This design was run with a modified .lib file in place of the original IHP SG13G2 PDK's. Gate delays, capacitances and power were changed (see the excerpt below), so these are not the results of the original IHP SG13G2. The PDK's .lef, .gds and wire RC files are unchanged.

## config.mk

```make
export PLATFORM = ihp-sg13g2
export DESIGN_NAME = id_stage_pipe_flat
export DESIGN_NICKNAME = d
export VERILOG_FILES = /design/src/rtl/id_stage_pipe_if.sv /design/src/rtl/id_stage_pipe.sv /design/src/flat_wrapper.sv
export SDC_FILE = /design/constraint.sdc
export NUM_CORES = 2
export LEC_CHECK = 0
export ABC_AREA = 1
export BUFFER_PORTS_ARGS = -buffer_cell sg13g2_buf_4
export CELL_PAD_IN_SITES_DETAIL_PLACEMENT = 0
export CELL_PAD_IN_SITES_GLOBAL_PLACEMENT = 1
export CORE_ASPECT_RATIO = 0.8
export CORE_MARGIN = 24
export CORE_UTILIZATION = 40
export DETAILED_ROUTE_END_ITERATION = 8
export GPL_TIMING_DRIVEN = 0
export LIB_FILES = /design/modified/sg13g2_stdcell_typ_1p20V_25C.lib
export PLACE_DENSITY = 0.65
export RECOVER_POWER = 25
export SETUP_SLACK_MARGIN = 0.02
export SLEW_MARGIN = 20
export SYNTH_ARGS = -nofsm -noshare
export SYNTH_HDL_FRONTEND = slang
export SYNTH_SLANG_ARGS = --single-unit
```

## constraint.sdc

```tcl
create_clock -name clk -period 4.1 [get_ports clk]
set_input_delay 0.615 -clock clk [delete_from_list [all_inputs] [get_ports clk]]
set_output_delay 0.615 -clock clk [all_outputs]
set_load 0.02 [all_outputs]
```

## src/rtl/id_stage_pipe_if.sv

```systemverilog
`default_nettype none
// ============================================================================
// Module   : id_stage_pipe_if
// Purpose  : Fetch, writeback and ID/EX handshake bundle for id_stage_pipe.
// Revision : 1.0
// ============================================================================
interface id_stage_pipe_if #(
   parameter int XLEN = 32
);
   logic            if_valid;
   logic [31:0]     if_instr;
   logic            id_ready;
   logic            flush;
   logic            wb_we;
   logic [4:0]      wb_rd;
   logic [XLEN-1:0] wb_data;
   logic            ex_ready;
   logic            ex_valid;
   logic [XLEN-1:0] ex_rs1_data;
   logic [XLEN-1:0] ex_rs2_data;
   logic [XLEN-1:0] ex_imm;
   logic [4:0]      ex_rs1;
   logic [4:0]      ex_rs2;
   logic [4:0]      ex_rd;
   logic [6:0]      ex_opcode;
   logic [2:0]      ex_fn3;
   logic            ex_fn7_5;
   logic            ex_branch;
   logic            ex_jump;
   logic            ex_mem_read;
   logic            ex_mem_write;
   logic            ex_alu_src;
   logic            ex_reg_write;
   logic [1:0]      ex_memtoreg;
   logic [2:0]      ex_aluop;
   logic            ex_illegal;

   modport master (
      output if_valid, if_instr, flush, wb_we, wb_rd, wb_data, ex_ready,
      input  id_ready, ex_valid, ex_rs1_data, ex_rs2_data, ex_imm,
             ex_rs1, ex_rs2, ex_rd, ex_opcode, ex_fn3, ex_fn7_5,
             ex_branch, ex_jump, ex_mem_read, ex_mem_write, ex_alu_src,
             ex_reg_write, ex_memtoreg, ex_aluop, ex_illegal
   );

   modport slave (
      input  if_valid, if_instr, flush, wb_we, wb_rd, wb_data, ex_ready,
      output id_ready, ex_valid, ex_rs1_data, ex_rs2_data, ex_imm,
             ex_rs1, ex_rs2, ex_rd, ex_opcode, ex_fn3, ex_fn7_5,
             ex_branch, ex_jump, ex_mem_read, ex_mem_write, ex_alu_src,
             ex_reg_write, ex_memtoreg, ex_aluop, ex_illegal
   );
endinterface
`default_nettype wire

```

## src/rtl/id_stage_pipe.sv

```systemverilog
`default_nettype none
// ============================================================================
// Module   : id_stage_pipe
// Purpose  : RV32I decode, NREGS x XLEN register file and ID/EX register with
//            load-use stall. Define ID_WB_BYPASS_EN for write-first capture.
// Revision : 1.0
// ============================================================================
module id_stage_pipe #(
   parameter int XLEN  = 32,
   parameter int NREGS = 32
) (
   input  wire logic      clk,
   input  wire logic      rst_n,
   id_stage_pipe_if.slave bus
);
   localparam int REG_AW = $clog2(NREGS);

   localparam logic [6:0] c_OP_LUI    = 7'b0110111;
   localparam logic [6:0] c_OP_AUIPC  = 7'b0010111;
   localparam logic [6:0] c_OP_JAL    = 7'b1101111;
   localparam logic [6:0] c_OP_JALR   = 7'b1100111;
   localparam logic [6:0] c_OP_BRANCH = 7'b1100011;
   localparam logic [6:0] c_OP_LOAD   = 7'b0000011;
   localparam logic [6:0] c_OP_STORE  = 7'b0100011;
   localparam logic [6:0] c_OP_IMM    = 7'b0010011;
   localparam logic [6:0] c_OP_OP     = 7'b0110011;

   typedef struct packed {
      logic       branch;
      logic       jump;
      logic       mem_read;
      logic       mem_write;
      logic       alu_src;
      logic       reg_write;
      logic [1:0] memtoreg;
      logic [2:0] aluop;
   } ctrl_t;

   logic [31:0]     w_instr;
   logic [6:0]      w_opcode;
   logic [4:0]      w_rd;
   logic [4:0]      w_rs1;
   logic [4:0]      w_rs2;
   logic [XLEN-1:0] w_imm_i;
   logic [XLEN-1:0] w_imm_s;
   logic [XLEN-1:0] w_imm_b;
   logic [XLEN-1:0] w_imm_u;
   logic [XLEN-1:0] w_imm_j;
   logic [XLEN-1:0] w_imm;
   ctrl_t           w_dec;
   ctrl_t           w_ctl;
   logic            w_known;
   logic            w_use_rs1;
   logic            w_use_rs2;
   logic            w_reg_oob;
   logic            w_wb_in_range;
   logic            w_wb_wr;
   logic            w_illegal;
   logic            w_hazard;
   logic            w_id_ready;
   logic            w_xfer;
   logic            w_bubble;
   logic [XLEN-1:0] w_rs1_rf;
   logic [XLEN-1:0] w_rs2_rf;
   logic [XLEN-1:0] w_rs1_data;
   logic [XLEN-1:0] w_rs2_data;

   logic [XLEN-1:0] r_rf [NREGS];
   logic            r_ex_valid;
   ctrl_t           r_ctl;
   logic            r_illegal;
   logic [XLEN-1:0] r_rs1_data;
   logic [XLEN-1:0] r_rs2_data;
   logic [XLEN-1:0] r_imm;
   logic [4:0]      r_rs1;
   logic [4:0]      r_rs2;
   logic [4:0]      r_rd;
   logic [6:0]      r_opcode;
   logic [2:0]      r_fn3;
   logic            r_fn7_5;

   assign w_instr  = bus.if_instr;
   assign w_opcode = w_instr[6:0];
   assign w_rd     = w_instr[11:7];
   assign w_rs1    = w_instr[19:15];
   assign w_rs2    = w_instr[24:20];

   assign w_imm_i = XLEN'($signed(w_instr[31:20]));
   assign w_imm_s = XLEN'($signed({w_instr[31:25], w_instr[11:7]}));
   assign w_imm_b = XLEN'($signed({w_instr[31], w_instr[7], w_instr[30:25], w_instr[11:8], 1'b0}));
   assign w_imm_u = XLEN'($signed({w_instr[31:12], 12'h000}));
   assign w_imm_j = XLEN'($signed({w_instr[31], w_instr[19:12], w_instr[20], w_instr[30:21], 1'b0}));

   always_comb begin
      w_dec     = '0;
      w_known   = 1'b1;
      w_use_rs1 = 1'b0;
      w_use_rs2 = 1'b0;
      w_imm     = '0;
      case (w_opcode)
         c_OP_LUI: begin
            w_dec.alu_src   = 1'b1;
            w_dec.reg_write = 1'b1;
            w_dec.aluop     = 3'b100;
            w_imm           = w_imm_u;
         end
         c_OP_AUIPC: begin
            w_dec.alu_src   = 1'b1;
            w_dec.reg_write = 1'b1;
            w_imm           = w_imm_u;
         end
         c_OP_JAL: begin
            w_dec.jump      = 1'b1;
            w_dec.reg_write = 1'b1;
            w_dec.memtoreg  = 2'b10;
            w_imm           = w_imm_j;
         end
         c_OP_JALR: begin
            w_dec.jump      = 1'b1;
            w_dec.alu_src   = 1'b1;
            w_dec.reg_write = 1'b1;
            w_dec.memtoreg  = 2'b10;
            w_use_rs1       = 1'b1;
            w_imm           = w_imm_i;
         end
         c_OP_BRANCH: begin
            w_dec.branch    = 1'b1;
            w_dec.aluop     = 3'b001;
            w_use_rs1       = 1'b1;
            w_use_rs2       = 1'b1;
            w_imm           = w_imm_b;
         end
         c_OP_LOAD: begin
            w_dec.mem_read  = 1'b1;
            w_dec.alu_src   = 1'b1;
            w_dec.reg_write = 1'b1;
            w_dec.memtoreg  = 2'b01;
            w_use_rs1       = 1'b1;
            w_imm           = w_imm_i;
         end
         c_OP_STORE: begin
            w_dec.mem_write = 1'b1;
            w_dec.alu_src   = 1'b1;
            w_use_rs1       = 1'b1;
            w_use_rs2       = 1'b1;
            w_imm           = w_imm_s;
         end
         c_OP_IMM: begin
            w_dec.alu_src   = 1'b1;
            w_dec.reg_write = 1'b1;
            w_dec.aluop     = 3'b011;
            w_use_rs1       = 1'b1;
            w_imm           = w_imm_i;
         end
         c_OP_OP: begin
            w_dec.reg_write = 1'b1;
            w_dec.aluop     = 3'b010;
            w_use_rs1       = 1'b1;
            w_use_rs2       = 1'b1;
         end
         default: w_known = 1'b0;
      endcase
   end

   // A 5-bit index can only exceed the file when NREGS is below 32 (RV32E)
   generate
      if (NREGS < 32) begin : g_reg_range
         assign w_reg_oob = (w_dec.reg_write && (w_rd  >= 5'(NREGS)))
                          || (w_use_rs1      && (w_rs1 >= 5'(NREGS)))
                          || (w_use_rs2      && (w_rs2 >= 5'(NREGS)));
         assign w_wb_in_range = (bus.wb_rd < 5'(NREGS));
      end else begin : g_reg_full
         assign w_reg_oob     = 1'b0;
         assign w_wb_in_range = 1'b1;
      end
   endgenerate

   assign w_illegal = !w_known || w_reg_oob;
   assign w_ctl     = w_illegal ? '0 : w_dec;
   assign w_wb_wr   = bus.wb_we && (bus.wb_rd != 5'd0) && w_wb_in_range;

   always_ff @(posedge clk or negedge rst_n) begin
      if (!rst_n) begin
         for (int i = 0; i < NREGS; i++) begin
            r_rf[i] <= '0;
         end
      end else if (w_wb_wr) begin
         r_rf[bus.wb_rd[REG_AW-1:0]] <= bus.wb_data;
      end
   end

   assign w_rs1_rf = (w_rs1 == 5'd0) ? '0 : r_rf[w_rs1[REG_AW-1:0]];
   assign w_rs2_rf = (w_rs2 == 5'd0) ? '0 : r_rf[w_rs2[REG_AW-1:0]];

`ifdef ID_WB_BYPASS_EN
   assign w_rs1_data = (bus.wb_we && (bus.wb_rd == w_rs1) && (w_rs1 != 5'd0)) ? bus.wb_data : w_rs1_rf;
   assign w_rs2_data = (bus.wb_we && (bus.wb_rd == w_rs2) && (w_rs2 != 5'd0)) ? bus.wb_data : w_rs2_rf;
`else
   assign w_rs1_data = w_rs1_rf;
   assign w_rs2_data = w_rs2_rf;
`endif

   assign w_hazard = r_ex_valid && r_ctl.mem_read && (r_rd != 5'd0)
                   && (((r_rd == w_rs1) && w_use_rs1) || ((r_rd == w_rs2) && w_use_rs2));

   assign w_id_ready = rst_n && !bus.flush && !w_hazard && (!r_ex_valid || bus.ex_ready);
   assign w_xfer     = bus.if_valid && w_id_ready;
   assign w_bubble   = bus.ex_ready && (w_hazard || !bus.if_valid);

   // Priority: flush, transfer, bubble, otherwise hold
   always_ff @(posedge clk or negedge rst_n) begin
      if (!rst_n) begin
         r_ex_valid <= 1'b0;
         r_ctl      <= '0;
         r_illegal  <= 1'b0;
         r_rs1_data <= '0;
         r_rs2_data <= '0;
         r_imm      <= '0;
         r_rs1      <= '0;
         r_rs2      <= '0;
         r_rd       <= '0;
         r_opcode   <= '0;
         r_fn3      <= '0;
         r_fn7_5    <= 1'b0;
      end else if (bus.flush) begin
         r_ex_valid <= 1'b0;
         r_ctl      <= '0;
         r_illegal  <= 1'b0;
      end else if (w_xfer) begin
         r_ex_valid <= 1'b1;
         r_ctl      <= w_ctl;
         r_illegal  <= w_illegal;
         r_rs1_data <= w_rs1_data;
         r_rs2_data <= w_rs2_data;
         r_imm      <= w_imm;
         r_rs1      <= w_rs1;
         r_rs2      <= w_rs2;
         r_rd       <= w_rd;
         r_opcode   <= w_opcode;
         r_fn3      <= w_instr[14:12];
         r_fn7_5    <= w_instr[30];
      end else if (w_bubble) begin
         r_ex_valid <= 1'b0;
         r_ctl      <= '0;
         r_illegal  <= 1'b0;
      end
   end

   assign bus.id_ready     = w_id_ready;
   assign bus.ex_valid     = r_ex_valid;
   assign bus.ex_rs1_data  = r_rs1_data;
   assign bus.ex_rs2_data  = r_rs2_data;
   assign bus.ex_imm       = r_imm;
   assign bus.ex_rs1       = r_rs1;
   assign bus.ex_rs2       = r_rs2;
   assign bus.ex_rd        = r_rd;
   assign bus.ex_opcode    = r_opcode;
   assign bus.ex_fn3       = r_fn3;
   assign bus.ex_fn7_5     = r_fn7_5;
   assign bus.ex_branch    = r_ctl.branch;
   assign bus.ex_jump      = r_ctl.jump;
   assign bus.ex_mem_read  = r_ctl.mem_read;
   assign bus.ex_mem_write = r_ctl.mem_write;
   assign bus.ex_alu_src   = r_ctl.alu_src;
   assign bus.ex_reg_write = r_ctl.reg_write;
   assign bus.ex_memtoreg  = r_ctl.memtoreg;
   assign bus.ex_aluop     = r_ctl.aluop;
   assign bus.ex_illegal   = r_illegal;
endmodule
`default_nettype wire
```

## src/flat_wrapper.sv

```systemverilog
// flat-port wrapper written by rule: the top's interface ports become plain ports
module id_stage_pipe_flat 
#(
   parameter int XLEN  = 32,
   parameter int NREGS = 32
)
  (clk, rst_n, bus_if_valid, bus_if_instr, bus_flush, bus_wb_we, bus_wb_rd, bus_wb_data, bus_ex_ready, bus_id_ready, bus_ex_valid, bus_ex_rs1_data, bus_ex_rs2_data, bus_ex_imm, bus_ex_rs1, bus_ex_rs2, bus_ex_rd, bus_ex_opcode, bus_ex_fn3, bus_ex_fn7_5, bus_ex_branch, bus_ex_jump, bus_ex_mem_read, bus_ex_mem_write, bus_ex_alu_src, bus_ex_reg_write, bus_ex_memtoreg, bus_ex_aluop, bus_ex_illegal);
  id_stage_pipe_if #(.XLEN(XLEN)) bus_i ();
  input  wire logic clk;
  input  wire logic rst_n;
  input wire logic [$bits(bus_i.if_valid)-1:0] bus_if_valid;
  input wire logic [$bits(bus_i.if_instr)-1:0] bus_if_instr;
  input wire logic [$bits(bus_i.flush)-1:0] bus_flush;
  input wire logic [$bits(bus_i.wb_we)-1:0] bus_wb_we;
  input wire logic [$bits(bus_i.wb_rd)-1:0] bus_wb_rd;
  input wire logic [$bits(bus_i.wb_data)-1:0] bus_wb_data;
  input wire logic [$bits(bus_i.ex_ready)-1:0] bus_ex_ready;
  output wire logic [$bits(bus_i.id_ready)-1:0] bus_id_ready;
  output wire logic [$bits(bus_i.ex_valid)-1:0] bus_ex_valid;
  output wire logic [$bits(bus_i.ex_rs1_data)-1:0] bus_ex_rs1_data;
  output wire logic [$bits(bus_i.ex_rs2_data)-1:0] bus_ex_rs2_data;
  output wire logic [$bits(bus_i.ex_imm)-1:0] bus_ex_imm;
  output wire logic [$bits(bus_i.ex_rs1)-1:0] bus_ex_rs1;
  output wire logic [$bits(bus_i.ex_rs2)-1:0] bus_ex_rs2;
  output wire logic [$bits(bus_i.ex_rd)-1:0] bus_ex_rd;
  output wire logic [$bits(bus_i.ex_opcode)-1:0] bus_ex_opcode;
  output wire logic [$bits(bus_i.ex_fn3)-1:0] bus_ex_fn3;
  output wire logic [$bits(bus_i.ex_fn7_5)-1:0] bus_ex_fn7_5;
  output wire logic [$bits(bus_i.ex_branch)-1:0] bus_ex_branch;
  output wire logic [$bits(bus_i.ex_jump)-1:0] bus_ex_jump;
  output wire logic [$bits(bus_i.ex_mem_read)-1:0] bus_ex_mem_read;
  output wire logic [$bits(bus_i.ex_mem_write)-1:0] bus_ex_mem_write;
  output wire logic [$bits(bus_i.ex_alu_src)-1:0] bus_ex_alu_src;
  output wire logic [$bits(bus_i.ex_reg_write)-1:0] bus_ex_reg_write;
  output wire logic [$bits(bus_i.ex_memtoreg)-1:0] bus_ex_memtoreg;
  output wire logic [$bits(bus_i.ex_aluop)-1:0] bus_ex_aluop;
  output wire logic [$bits(bus_i.ex_illegal)-1:0] bus_ex_illegal;
  assign bus_i.if_valid = bus_if_valid;
  assign bus_i.if_instr = bus_if_instr;
  assign bus_i.flush = bus_flush;
  assign bus_i.wb_we = bus_wb_we;
  assign bus_i.wb_rd = bus_wb_rd;
  assign bus_i.wb_data = bus_wb_data;
  assign bus_i.ex_ready = bus_ex_ready;
  assign bus_id_ready = bus_i.id_ready;
  assign bus_ex_valid = bus_i.ex_valid;
  assign bus_ex_rs1_data = bus_i.ex_rs1_data;
  assign bus_ex_rs2_data = bus_i.ex_rs2_data;
  assign bus_ex_imm = bus_i.ex_imm;
  assign bus_ex_rs1 = bus_i.ex_rs1;
  assign bus_ex_rs2 = bus_i.ex_rs2;
  assign bus_ex_rd = bus_i.ex_rd;
  assign bus_ex_opcode = bus_i.ex_opcode;
  assign bus_ex_fn3 = bus_i.ex_fn3;
  assign bus_ex_fn7_5 = bus_i.ex_fn7_5;
  assign bus_ex_branch = bus_i.ex_branch;
  assign bus_ex_jump = bus_i.ex_jump;
  assign bus_ex_mem_read = bus_i.ex_mem_read;
  assign bus_ex_mem_write = bus_i.ex_mem_write;
  assign bus_ex_alu_src = bus_i.ex_alu_src;
  assign bus_ex_reg_write = bus_i.ex_reg_write;
  assign bus_ex_memtoreg = bus_i.ex_memtoreg;
  assign bus_ex_aluop = bus_i.ex_aluop;
  assign bus_ex_illegal = bus_i.ex_illegal;
  id_stage_pipe #(.XLEN(XLEN), .NREGS(NREGS)) u_core (.clk(clk), .rst_n(rst_n), .bus(bus_i));
endmodule
```

## ihp-sg13g2_excerpts/config.mk

```make
# From ihp-sg13g2/config.mk (excerpt)
# The design's config.mk overrides what is set with ?=.
export DONT_USE_CELLS += \
sg13g2_lgcp_1 \
sg13g2_sighold \
sg13g2_slgcp_1 \
sg13g2_dfrbp_2
export IO_PLACER_V ?= Metal2
export IO_PLACER_H ?= Metal3
export CORE_MARGIN ?= 17.5
export PLACE_DENSITY ?= 0.65
export MIN_ROUTING_LAYER    ?= Metal2
export MAX_ROUTING_LAYER    ?= Metal5
```

## ihp-sg13g2_excerpts/tech.lef

```lef
# From ihp-sg13g2/lef/sg13g2_tech.lef (excerpt)
LAYER Metal2
  TYPE ROUTING ;
  DIRECTION VERTICAL ;
  PITCH 0.48 ;
  WIDTH 0.20 ;
END Metal2
LAYER Metal3
  TYPE ROUTING ;
  DIRECTION HORIZONTAL ;
  PITCH 0.42 ;
  WIDTH 0.20 ;
END Metal3
LAYER Metal4
  TYPE ROUTING ;
  DIRECTION VERTICAL ;
  PITCH 0.48 ;
  WIDTH 0.20 ;
END Metal4
LAYER Metal5
  TYPE ROUTING ;
  DIRECTION HORIZONTAL ;
  PITCH 0.42 ;
  WIDTH 0.20 ;
END Metal5
# From ihp-sg13g2/lef/sg13g2_stdcell.lef (excerpt)
SITE CoreSite
  CLASS CORE ;
  SIZE 0.48 BY 3.78 ;
END CoreSite
```

## ihp-sg13g2_excerpts/setRC.tcl

```tcl
# From ihp-sg13g2/setRC.tcl (excerpt)
# kohm/um and pF/um, for estimates until the routed wires are extracted.
set_layer_rc -layer Metal2 -resistance 2.53519E-03 -capacitance 1.69121E-04
set_layer_rc -layer Metal3 -resistance 1.54329E-03 -capacitance 1.82832E-04
set_layer_rc -layer Metal4 -resistance 6.31424E-04 -capacitance 1.66454E-04
set_layer_rc -layer Metal5 -resistance 6.84051E-04 -capacitance 8.57431E-05
set_wire_rc -signal -resistance 2.07259E-03 -capacitance 1.73072E-04
set_wire_rc -clock -resistance 2.48603E-03 -capacitance 1.44812E-04
```

## ihp-sg13g2_excerpts/modified/cells.lib

```liberty
/* Modified .lib (not the original IHP SG13G2 values) */
/* An excerpt, not the whole library; the values are the modified ones that the flow read. It holds,
   for a selection of cell families, the type with the most instances after synthesis. Some cells of
   the worst setup path after synthesis are included. Some of that path's arcs have their delay
   table, with only the index points near the path's slews and loads. Of an arc's conditions, only
   those that set its delay on the path are kept. The other tables are samples, cut to their first
   index points. Other cells, attributes and tables are omitted. */
/* /design/modified/sg13g2_stdcell_typ_1p20V_25C.lib (modified) */
library (sg13g2_stdcell_typ_1p20V_25C) {
  delay_model : table_lookup;
  capacitive_load_unit (1,pf);
  leakage_power_unit : "1pW";
  time_unit : "1ns";
  voltage_unit : "1V";
  nom_voltage : 1.2;
  power_lut_template (POWER_7x7ds1) {
    variable_1 : input_transition_time;
    variable_2 : total_output_net_capacitance;
  }
  lu_table_template (TIMING_DELAY_7x7ds1) {
    variable_1 : input_net_transition;
    variable_2 : total_output_net_capacitance;
  }
  power_lut_template (passive_POWER_7x1ds1) {
    variable_1 : input_transition_time;
  }
  cell (sg13g2_a21oi_1) {
    area : 9.072;
    cell_leakage_power : 119.056;
    pin (Y) {
      direction : "output";
      function : "!((A1*A2)+B1)";
      timing () {
        related_pin : "B1";
        timing_sense : negative_unate;
        timing_type : combinational;
        when : "(A1 * !A2)";
        cell_rise (TIMING_DELAY_7x7ds1) {
          index_1 ("0.0186, 0.0966");
          index_2 ("0.001, 0.0234, 0.039");
          values ( \
            "0.0402691, 0.161873, 0.244299", \
            "0.0650415, 0.193938, 0.27659" \
          );
        }
      }
      internal_power () {
        related_pin : "B1";
        rise_power (POWER_7x7ds1) {
          index_1 ("0.0186, 0.0966");
          index_2 ("0.001, 0.0234");
          values ( \
            "0.00244731, 0.00293559", \
            "0.00238244, 0.00266401" \
          );
        }
      }
    }
    pin (A1) {
      direction : "input";
      capacitance : 0.00220016;
    }
    pin (A2) {
      direction : "input";
      capacitance : 0.00222613;
    }
    pin (B1) {
      direction : "input";
      capacitance : 0.00210115;
    }
  }
  cell (sg13g2_and2_1) {
    area : 9.072;
    cell_leakage_power : 94.9509;
    pin (X) {
      direction : "output";
      function : "(A*B)";
      timing () {
        related_pin : "A";
        timing_sense : positive_unate;
        timing_type : combinational;
        cell_rise (TIMING_DELAY_7x7ds1) {
          index_1 ("0.0186, 0.0966, 0.174");
          index_2 ("0.001, 0.0234");
          values ( \
            "0.0981203, 0.199921", \
            "0.145761, 0.249003", \
            "0.177024, 0.281489" \
          );
        }
      }
    }
    pin (A) {
      direction : "input";
      capacitance : 0.00256799;
    }
    pin (B) {
      direction : "input";
      capacitance : 0.00256148;
    }
  }
  cell (sg13g2_buf_2) {
    area : 9.072;
    cell_leakage_power : 157.944;
    pin (X) {
      direction : "output";
      function : "A";
    }
    pin (A) {
      direction : "input";
      capacitance : 0.00220018;
    }
  }
  cell (sg13g2_buf_8) {
    area : 23.5872;
    pin (X) {
      direction : "output";
      function : "A";
      timing () {
        related_pin : "A";
        timing_sense : positive_unate;
        timing_type : combinational;
        cell_fall (TIMING_DELAY_7x7ds1) {
          index_1 ("0.0186, 0.0966");
          index_2 ("0.001, 0.1872");
          values ( \
            "0.0731273, 0.149157", \
            "0.11623, 0.193663" \
          );
        }
      }
    }
    pin (A) {
      direction : "input";
      capacitance : 0.00719526;
    }
  }
  cell (sg13g2_dfrbpq_1) {
    area : 48.9888;
    cell_leakage_power : 495.201;
    pin (Q) {
      direction : "output";
      function : "IQ";
      timing () {
        related_pin : "CLK";
        timing_sense : non_unate;
        timing_type : rising_edge;
        cell_rise (TIMING_DELAY_7x7ds1) {
          index_1 ("0.0186, 0.0966");
          index_2 ("0.001, 0.0234");
          values ( \
            "0.211021, 0.299101", \
            "0.261742, 0.350598" \
          );
        }
      }
    }
    pin (CLK) {
      direction : "input";
      capacitance : 0.00276968;
      internal_power () {
        rise_power (passive_POWER_7x1ds1) {
          index_1 ("0.0186, 0.0966, 0.174");
          values ( \
            "0.00905838, 0.00874161, 0.00876326" \
          );
        }
      }
    }
    pin (D) {
      direction : "input";
      capacitance : 0.00141962;
    }
    pin (RESET_B) {
      direction : "input";
      capacitance : 0.00508666;
    }
    ff (IQ,IQN) {
      clear : "RESET_B'";
      clocked_on : "CLK";
      next_state : "D";
    }
  }
  cell (sg13g2_inv_1) {
    area : 5.4432;
    cell_leakage_power : 45.9923;
    pin (Y) {
      direction : "output";
      function : "!(A)";
      timing () {
        related_pin : "A";
        timing_sense : negative_unate;
        timing_type : combinational;
        cell_fall (TIMING_DELAY_7x7ds1) {
          index_1 ("0.0186, 0.0966");
          index_2 ("0.001, 0.0234");
          values ( \
            "0.0264455, 0.0959571", \
            "0.05278, 0.156741" \
          );
        }
      }
    }
    pin (A) {
      direction : "input";
      capacitance : 0.00260938;
    }
  }
  cell (sg13g2_mux2_1) {
    area : 18.144;
    cell_leakage_power : 219.242;
    pin (X) {
      direction : "output";
      function : "(!S*A0)+(S*A1)";
      timing () {
        related_pin : "A0";
        timing_sense : positive_unate;
        timing_type : combinational;
        cell_rise (TIMING_DELAY_7x7ds1) {
          index_1 ("0.0186, 0.0966, 0.174");
          index_2 ("0.001, 0.0234, 0.039");
          values ( \
            "0.104202, 0.197346, 0.255893", \
            "0.151042, 0.244625, 0.3033", \
            "0.182917, 0.277677, 0.336541" \
          );
        }
      }
    }
    pin (A0) {
      direction : "input";
      capacitance : 0.00283616;
    }
    pin (A1) {
      direction : "input";
      capacitance : 0.0029423;
    }
    pin (S) {
      direction : "input";
      capacitance : 0.00515132;
    }
  }
  cell (sg13g2_nand2_1) {
    area : 7.2576;
    cell_leakage_power : 53.6221;
    pin (Y) {
      direction : "output";
      function : "!(A*B)";
      timing () {
        related_pin : "A";
        timing_sense : negative_unate;
        timing_type : combinational;
        cell_fall (TIMING_DELAY_7x7ds1) {
          index_1 ("0.0186, 0.0966");
          index_2 ("0.001, 0.0234");
          values ( \
            "0.044621, 0.18373", \
            "0.0783382, 0.245087" \
          );
        }
      }
    }
    pin (A) {
      direction : "input";
      capacitance : 0.00227988;
    }
    pin (B) {
      direction : "input";
      capacitance : 0.00235271;
    }
  }
  cell (sg13g2_nor2_1) {
    area : 7.2576;
    cell_leakage_power : 69.6557;
    pin (Y) {
      direction : "output";
      function : "!(A+B)";
      internal_power () {
        related_pin : "B";
        rise_power (POWER_7x7ds1) {
          index_1 ("0.0186, 0.0966, 0.174");
          index_2 ("0.001, 0.0234, 0.039");
          values ( \
            "0.00167468, 0.00198792, 0.0019898", \
            "0.00161214, 0.00179802, 0.00182465", \
            "0.00172767, 0.00178143, 0.00179571" \
          );
        }
      }
    }
    pin (A) {
      direction : "input";
      capacitance : 0.00255417;
    }
    pin (B) {
      direction : "input";
      capacitance : 0.00245201;
    }
  }
  cell (sg13g2_nor2_2) {
    area : 10.8864;
    pin (Y) {
      direction : "output";
      function : "!(A+B)";
      timing () {
        related_pin : "A";
        timing_sense : negative_unate;
        timing_type : combinational;
        cell_rise (TIMING_DELAY_7x7ds1) {
          index_1 ("0.0186, 0.0966");
          index_2 ("0.001, 0.0234");
          values ( \
            "0.0382128, 0.103017", \
            "0.0608463, 0.132791" \
          );
        }
      }
    }
    pin (A) {
      direction : "input";
      capacitance : 0.00487479;
    }
    pin (B) {
      direction : "input";
      capacitance : 0.00470763;
    }
  }
  cell (sg13g2_o21ai_1) {
    area : 9.072;
    cell_leakage_power : 113.976;
    pin (Y) {
      direction : "output";
      function : "!((A1+A2)*B1)";
      timing () {
        related_pin : "A1";
        timing_sense : negative_unate;
        timing_type : combinational;
        cell_rise (TIMING_DELAY_7x7ds1) {
          index_1 ("0.0186, 0.0966, 0.174");
          index_2 ("0.001, 0.0234, 0.039");
          values ( \
            "0.0728572, 0.243753, 0.360773", \
            "0.10393, 0.279075, 0.396402", \
            "0.124134, 0.309304, 0.427061" \
          );
        }
      }
    }
    pin (A1) {
      direction : "input";
      capacitance : 0.00289953;
    }
    pin (A2) {
      direction : "input";
      capacitance : 0.00287292;
    }
    pin (B1) {
      direction : "input";
      capacitance : 0.00276028;
    }
  }
  cell (sg13g2_or4_1) {
    area : 14.5152;
    cell_leakage_power : 121.627;
    pin (X) {
      direction : "output";
      function : "(A+B+C+D)";
      timing () {
        related_pin : "A";
        timing_sense : positive_unate;
        timing_type : combinational;
        cell_rise (TIMING_DELAY_7x7ds1) {
          index_1 ("0.0186, 0.0966, 0.174");
          index_2 ("0.001, 0.0234, 0.039");
          values ( \
            "0.0655235, 0.133075, 0.175935", \
            "0.107311, 0.174714, 0.217588", \
            "0.136187, 0.204788, 0.247506" \
          );
        }
      }
    }
    pin (A) {
      direction : "input";
      capacitance : 0.0020444;
    }
    pin (B) {
      direction : "input";
      capacitance : 0.00197275;
    }
    pin (C) {
      direction : "input";
      capacitance : 0.00194687;
    }
    pin (D) {
      direction : "input";
      capacitance : 0.00188201;
    }
  }
  cell (sg13g2_xnor2_1) {
    area : 14.5152;
    cell_leakage_power : 157.761;
    pin (Y) {
      direction : "output";
      function : "!(A^B)";
    }
    pin (A) {
      direction : "input";
      capacitance : 0.00455365;
    }
    pin (B) {
      direction : "input";
      capacitance : 0.00412153;
    }
  }
  cell (sg13g2_xor2_1) {
    area : 14.5152;
    pin (X) {
      direction : "output";
      function : "(A^B)";
      timing () {
        related_pin : "A";
        timing_sense : positive_unate;
        timing_type : combinational;
        when : "!B";
        cell_fall (TIMING_DELAY_7x7ds1) {
          index_1 ("0.0186, 0.0966");
          index_2 ("0.001, 0.0234");
          values ( \
            "0.0753849, 0.128303", \
            "0.100261, 0.154051" \
          );
        }
      }
    }
    pin (A) {
      direction : "input";
      capacitance : 0.00465367;
    }
    pin (B) {
      direction : "input";
      capacitance : 0.00415984;
    }
  }
}
```

(results with the modified .lib)
# The excerpt's cells in the synthesized netlist
synth_cells_by_type:
  columns: ["cell", "n", "total_area_um2"]
  rows:
  - ["a21oi_1", 1633, 14814.6]
  - ["nor2_1", 1609, 11677.5]
  - ["dfrbpq_1", 1125, 55112.4]
  - ["inv_1", 689, 3750.4]
  - ["buf_2", 331, 3002.8]
  - ["o21ai_1", 291, 2640.0]
  - ["nand2_1", 210, 1524.1]
  - ["buf_8", 104, 2453.1]
  - ["nor2_2", 33, 359.3]
  - ["and2_1", 11, 99.8]
  - ["mux2_1", 7, 127.0]
  - ["xnor2_1", 5, 72.6]
  - ["or4_1", 4, 58.1]
  - ["xor2_1", 2, 29.0]
  - ["types not in the excerpt (19)", 1701, 19332.8]
  - ["total", 7755, 115053.3]

# Worst setup path after synthesis, arc by arc
# OpenSTA, ideal clock, no wires.
synth_launch:
  path_type: "input to output"
  port_arrival_ns: 0.6150
synth_arcs:
  columns: ["cell", "pins", "edge_in_out", "input_slew_ns", "fanout", "load_cap_pF", "arc_delay_ns", "t_out_ns"]
  rows:
  - ["buf_8", "A -> X", "fall -> fall", 0.0000, 8, 0.0338, 0.0762, 0.6912]
  - ["xor2_1", "A -> X", "fall -> fall", 0.0320, 1, 0.0020, 0.0821, 0.7733]
  - ["a21oi_1", "B1 -> Y", "fall -> rise", 0.0326, 1, 0.0023, 0.0519, 0.8252]
  - ["nand2_1", "A -> Y", "rise -> fall", 0.0464, 1, 0.0049, 0.0826, 0.9079]
  - ["nor2_2", "A -> Y", "fall -> rise", 0.0667, 2, 0.0067, 0.0698, 0.9777]
  - ["nor2_1", "B -> Y", "rise -> fall", 0.0498, 1, 0.0046, 0.0391, 1.0168]
  - ["nor2_2", "B -> Y", "fall -> rise", 0.0346, 2, 0.0072, 0.0532, 1.0700]
  - ["inv_1", "A -> Y", "rise -> fall", 0.0486, 1, 0.0046, 0.0498, 1.1198]
  - ["nor2_2", "B -> Y", "fall -> rise", 0.0350, 2, 0.0073, 0.0538, 1.1736]
  - ["nor2_1", "B -> Y", "rise -> fall", 0.0494, 1, 0.0200, 0.0801, 1.2537]
synth_capture:
  t_arrival_ns: 1.2537
  required_time_ns: 3.4850
  slack_ns: 2.2313

(results with the modified .lib)
==> flow_summary_export.csv <==
group,metric,value,unit
logic_synthesis,ys.flop_type,"dfrbpq_1",
worst_setup_path,r2r_end,"u_core.bus.ex_opcode[3]",
drt,drt-pass1-iter-count,8,
floorplanning,die_area,342000,µm²
grt,track_usage,26.2,%
logic_synthesis,synth_cells,7755,
logic_synthesis,synth_top_area_share,47.9,%
power,p_seq_share,50.5,%
worst_setup_path,end_kind,"register",
grt,grt_overflow_total,0,
worst_setup_path,reg2reg_from,"u_core.bus.ex_rd[2]",
status,outcome,"finished with violations",
power,finalPower,0.0314,W
floorplanning,io_pins,211,
timing,period_minus_slack,4530,ps
drt,drc,0,
clock_network,postCtsHoldBufs,0,
grt,grt_pass1_vias,69300,
timing,report.final.slew_viol_count,0,
worst_setup_path,crit_end,"u_core.bus.ex_rs1_data[1]",
clock_network,cts_made_buffers,190,
floorplanning,core_area,286000,µm²
drt,viasPerCell,8.64,
timing,tightest_slew,1300,ps
logic_synthesis,synth_area,115000,µm²
timing,fin_ws,-427,ps
floorplanning,rows,126,
drt,wl,722000,µm
drt,vias,77900,
flow_run,drv_cap,0,
timing,fmax,221,MHz
power,switchingPower,0.00927,W
floorplanning,die_y,528,µm
worst_setup_path,crit_slowest_cell,"buf_1",
timing,tns,-1540,ps
clock_network,cts_buffer_depth,4,
logic_synthesis,mappedNetlistNets,7830,
floorplanning,start_util,40.3,%
drt,ant_nets,0,
power,p_int,0.0222,W
worst_setup_path,crit_type,"input port to register",
placed_design,port-buffer-count,162,
timing,fanout_violations,5,
logic_synthesis,postSynthAreaPerCell,14.8,µm²
clock_network,clkLatencyLatePin,530,ps
power,power.leakage,6870,nW
worst_setup_path,cp_max_fo,8,
worst_setup_path,worstPathArrival,4870,ps
layout,syn_to_final_growth,15.7,%
drt,avgRoutedWirePerCell,80.1,µm
placed_design,gp_congestion,0.801,
power,sw_frac_of_total,29.5,%
worst_setup_path,critPathLaunchType,"input port",
placed_design,dp_hpwl,594000,µm
power,pwr-share-clk,31.0,%
grt,grt_start_max_net_pins,17,
clock_network,numClockSinks,1125,
timing,rsz0062_at_grt,"false",
worst_setup_path,cp_cell_sequence,"buf_4 > inv_1 > buf_2 > buf_1 > buf_2 > buf_1 > nor3_1 > nor3_1 > a21oi_1 > a21oi_1 > a21oi_2 > inv_1",
layout,final_layout_size_suffix_gt1_share,13.0,%
timing,min_period_over_period,110,%
status,violations,"max-fanout violations, negative setup slack",
power,p_per_area,236,nW/µm²
clock_network,postCtsSetupBuffers,0,
worst_setup_path,rrSetupSlack,1610,ps
worst_setup_path,max_stage_delay,740,ps
timing,slew_headroom,48.3,%
clock_network,cts_tree,"done",
worst_setup_path,worstSetupStartpoint,"bus_if_instr[16]",
logic_synthesis,yosys-top-cells-count,"a21oi_1 (1633), nor2_1 (1609), dfrbpq_1 (1125)",
clock_network,clk_pin_slew_worst_paths,30,ps
layout,fill_cells,17200,
floorplanning,chipWidth,648,µm
drt,drtIter0Drc,14500,
layout,nNetsFinal,9063,
layout,multiInputGateArea,46400,µm²
timing,setup_viol,9,
grt,antenna_found_initial,11,
worst_setup_path,required,4450,ps
logic_synthesis,ys_ff_latch,1125,
clock_network,h-tree-depth,5,
timing,hold_viol,0,
hold_path,hp-class,"input port to register",
logic_synthesis,synth_cell_type_count,33,
clock_network,cts_repair_resize_count,0,
logic_synthesis,synth_area_leader_cell,"dfrbpq_1",
power,power_frac_comb,18.5,%
logic_synthesis,ys_warn_count,1,
clock_network,root_buffer,"buf_16",
power,peakVddDrop,10.2,mV
logic_synthesis,synthTopCellsByArea,"dfrbpq_1 (48%), a21oi_1 (13%), nor2_1 (10%)",
floorplanning,taps,0,
logic_synthesis,synth_most_common_cell,"a21oi_1",
timing,fin_worst_skew,25.8,ps
layout,regArea,55100,µm²
grt,grt_pass1_wl,882000,µm
worst_setup_path,r2r_cells,16,
logic_synthesis,seq_area_frac_synth,47.9,%
==> cell families (layout without fill, tap and decap cells) <==
logic type | count (synthesis) | after routing | share of synthesized area (%)
AND/OR/NAND/NOR | 2475 | 2475 | 17.0
flip-flops | 1125 | 1125 | 47.9
AO/OA/AOI/OAI | 2632 | 2632 | 23.1
buffers and inverters | 1509 | 2755 | 11.8
other | 0 | 19 | 0
multiplexers | 7 | 7 | 0.110
XOR/XNOR | 7 | 7 | 0.0883
==> how the worst min path moves through the flow <==
stage / start / end / slack, ps / cells past startpoint
2_1_floorplan: u_core.r_rf[13] / u_core.r_rf[13] / 340 / 2
3_5_place_dp: u_core.r_rf[465] / u_core.r_rf[465] / 350 / 2
4_1_cts: bus_if_instr[1] / u_core.bus.ex_opcode[1] / 160 / 3
5_1_grt: bus_if_instr[10] / u_core.bus.ex_rd[3] / 150 / 3
6_report: bus_if_instr[10] / u_core.bus.ex_rd[3] / 290 / 3
3_3_place_gp: u_core.r_rf[663] / u_core.r_rf[663] / 350 / 2
==> cell usage in the layout (no fill, tap or decap), types with 214 or more instances in the layout <==
cell type / n
nor2_1: 1609
buf_2: 308
o21ai_1: 291
buf_4: 316
buf_1: 1060
buf_16: 214
dfrbpq_1: 1125
inv_1: 689
a221oi_1: 229
nor3_1: 272
a22oi_1: 229
a21oi_1: 1633
==> routing by layer <==
layer   GRT usage, %  vias up  wire [µm]
Metal4          10.3     3505     120000
Metal3          42.4     9380     300000
Metal1             -    29500          -
Metal2          42.2    35500     209000
Metal5          9.92        -      93200
==> power by group through the flow <==
stage / Sequential, W / Clock, W / Combinational, W
final: 0.0159 / 0.00974 / 0.00581
after global routing: 0.0159 / 0.00994 / 0.00577
after CTS: 0.0157 / 0.00951 / 0.00537
after detailed placement: 0.0158 / 0 / 0.00535
after global placement: 0.0163 / 0 / 0.00494
after floorplan: 0.0151 / 0 / 0.00246
==> stage by stage <==
stage,std cells,setup slack (ps),cell area [µm²],hold WS [ps],util (%)
after global routing,9008,212,133000,152,46.6
after floorplan,7755,2230,115000,337,-
after detailed placement,8797,-576,124000,351,43.4
final,9020,-427,133000,288,46.6
after CTS,9002,58.6,133000,163,46.6
after global placement,7917,-7050,117000,349,41.1
==> state kept, by name, summed over array words and instances, names as in the netlist <==
signal and flops:
u_core.bus.ex_imm 32, u_core.bus.ex_fn3 3, u_core.bus.ex_rs2 5, u_core.bus.ex_alu_src 1, u_core.bus.ex_branch 1, u_core.r_rf 992
u_core.bus.ex_valid 1, u_core.bus.ex_rs1 5, u_core.bus.ex_illegal 1, u_core.bus.ex_rs1_data 32, u_core.bus.ex_rs2_data 32, u_core.bus.ex_memtoreg 2
u_core.bus.ex_reg_write 1, u_core.bus.ex_aluop 3, u_core.bus.ex_fn7_5 1, u_core.bus.ex_mem_write 1, u_core.bus.ex_opcode 7, u_core.bus.ex_rd 5
==> area by class of cell <==
type | instances | share of cell area, %
Sequential cell | 1125 | 41.4
Clock inverter | 1 | 0.00545
Clock buffer | 204 | 6.93
Timing Repair Buffer | 1041 | 6.56
Multi-Input combinational cell | 5121 | 34.8
Inverter | 752 | 3.19
Antenna cell | 19 | 0.0777
Buffer | 757 | 6.97
==> worst max-delay path, delay by kind of cell <==
| kind | cells | cell delay (ps) |
|---|---|---|
| compound gates | 3 | 850 |
| buf+inv | 7 | 2450 |
| simple gates | 2 | 900 |
(Power assumes the default switching activity.)
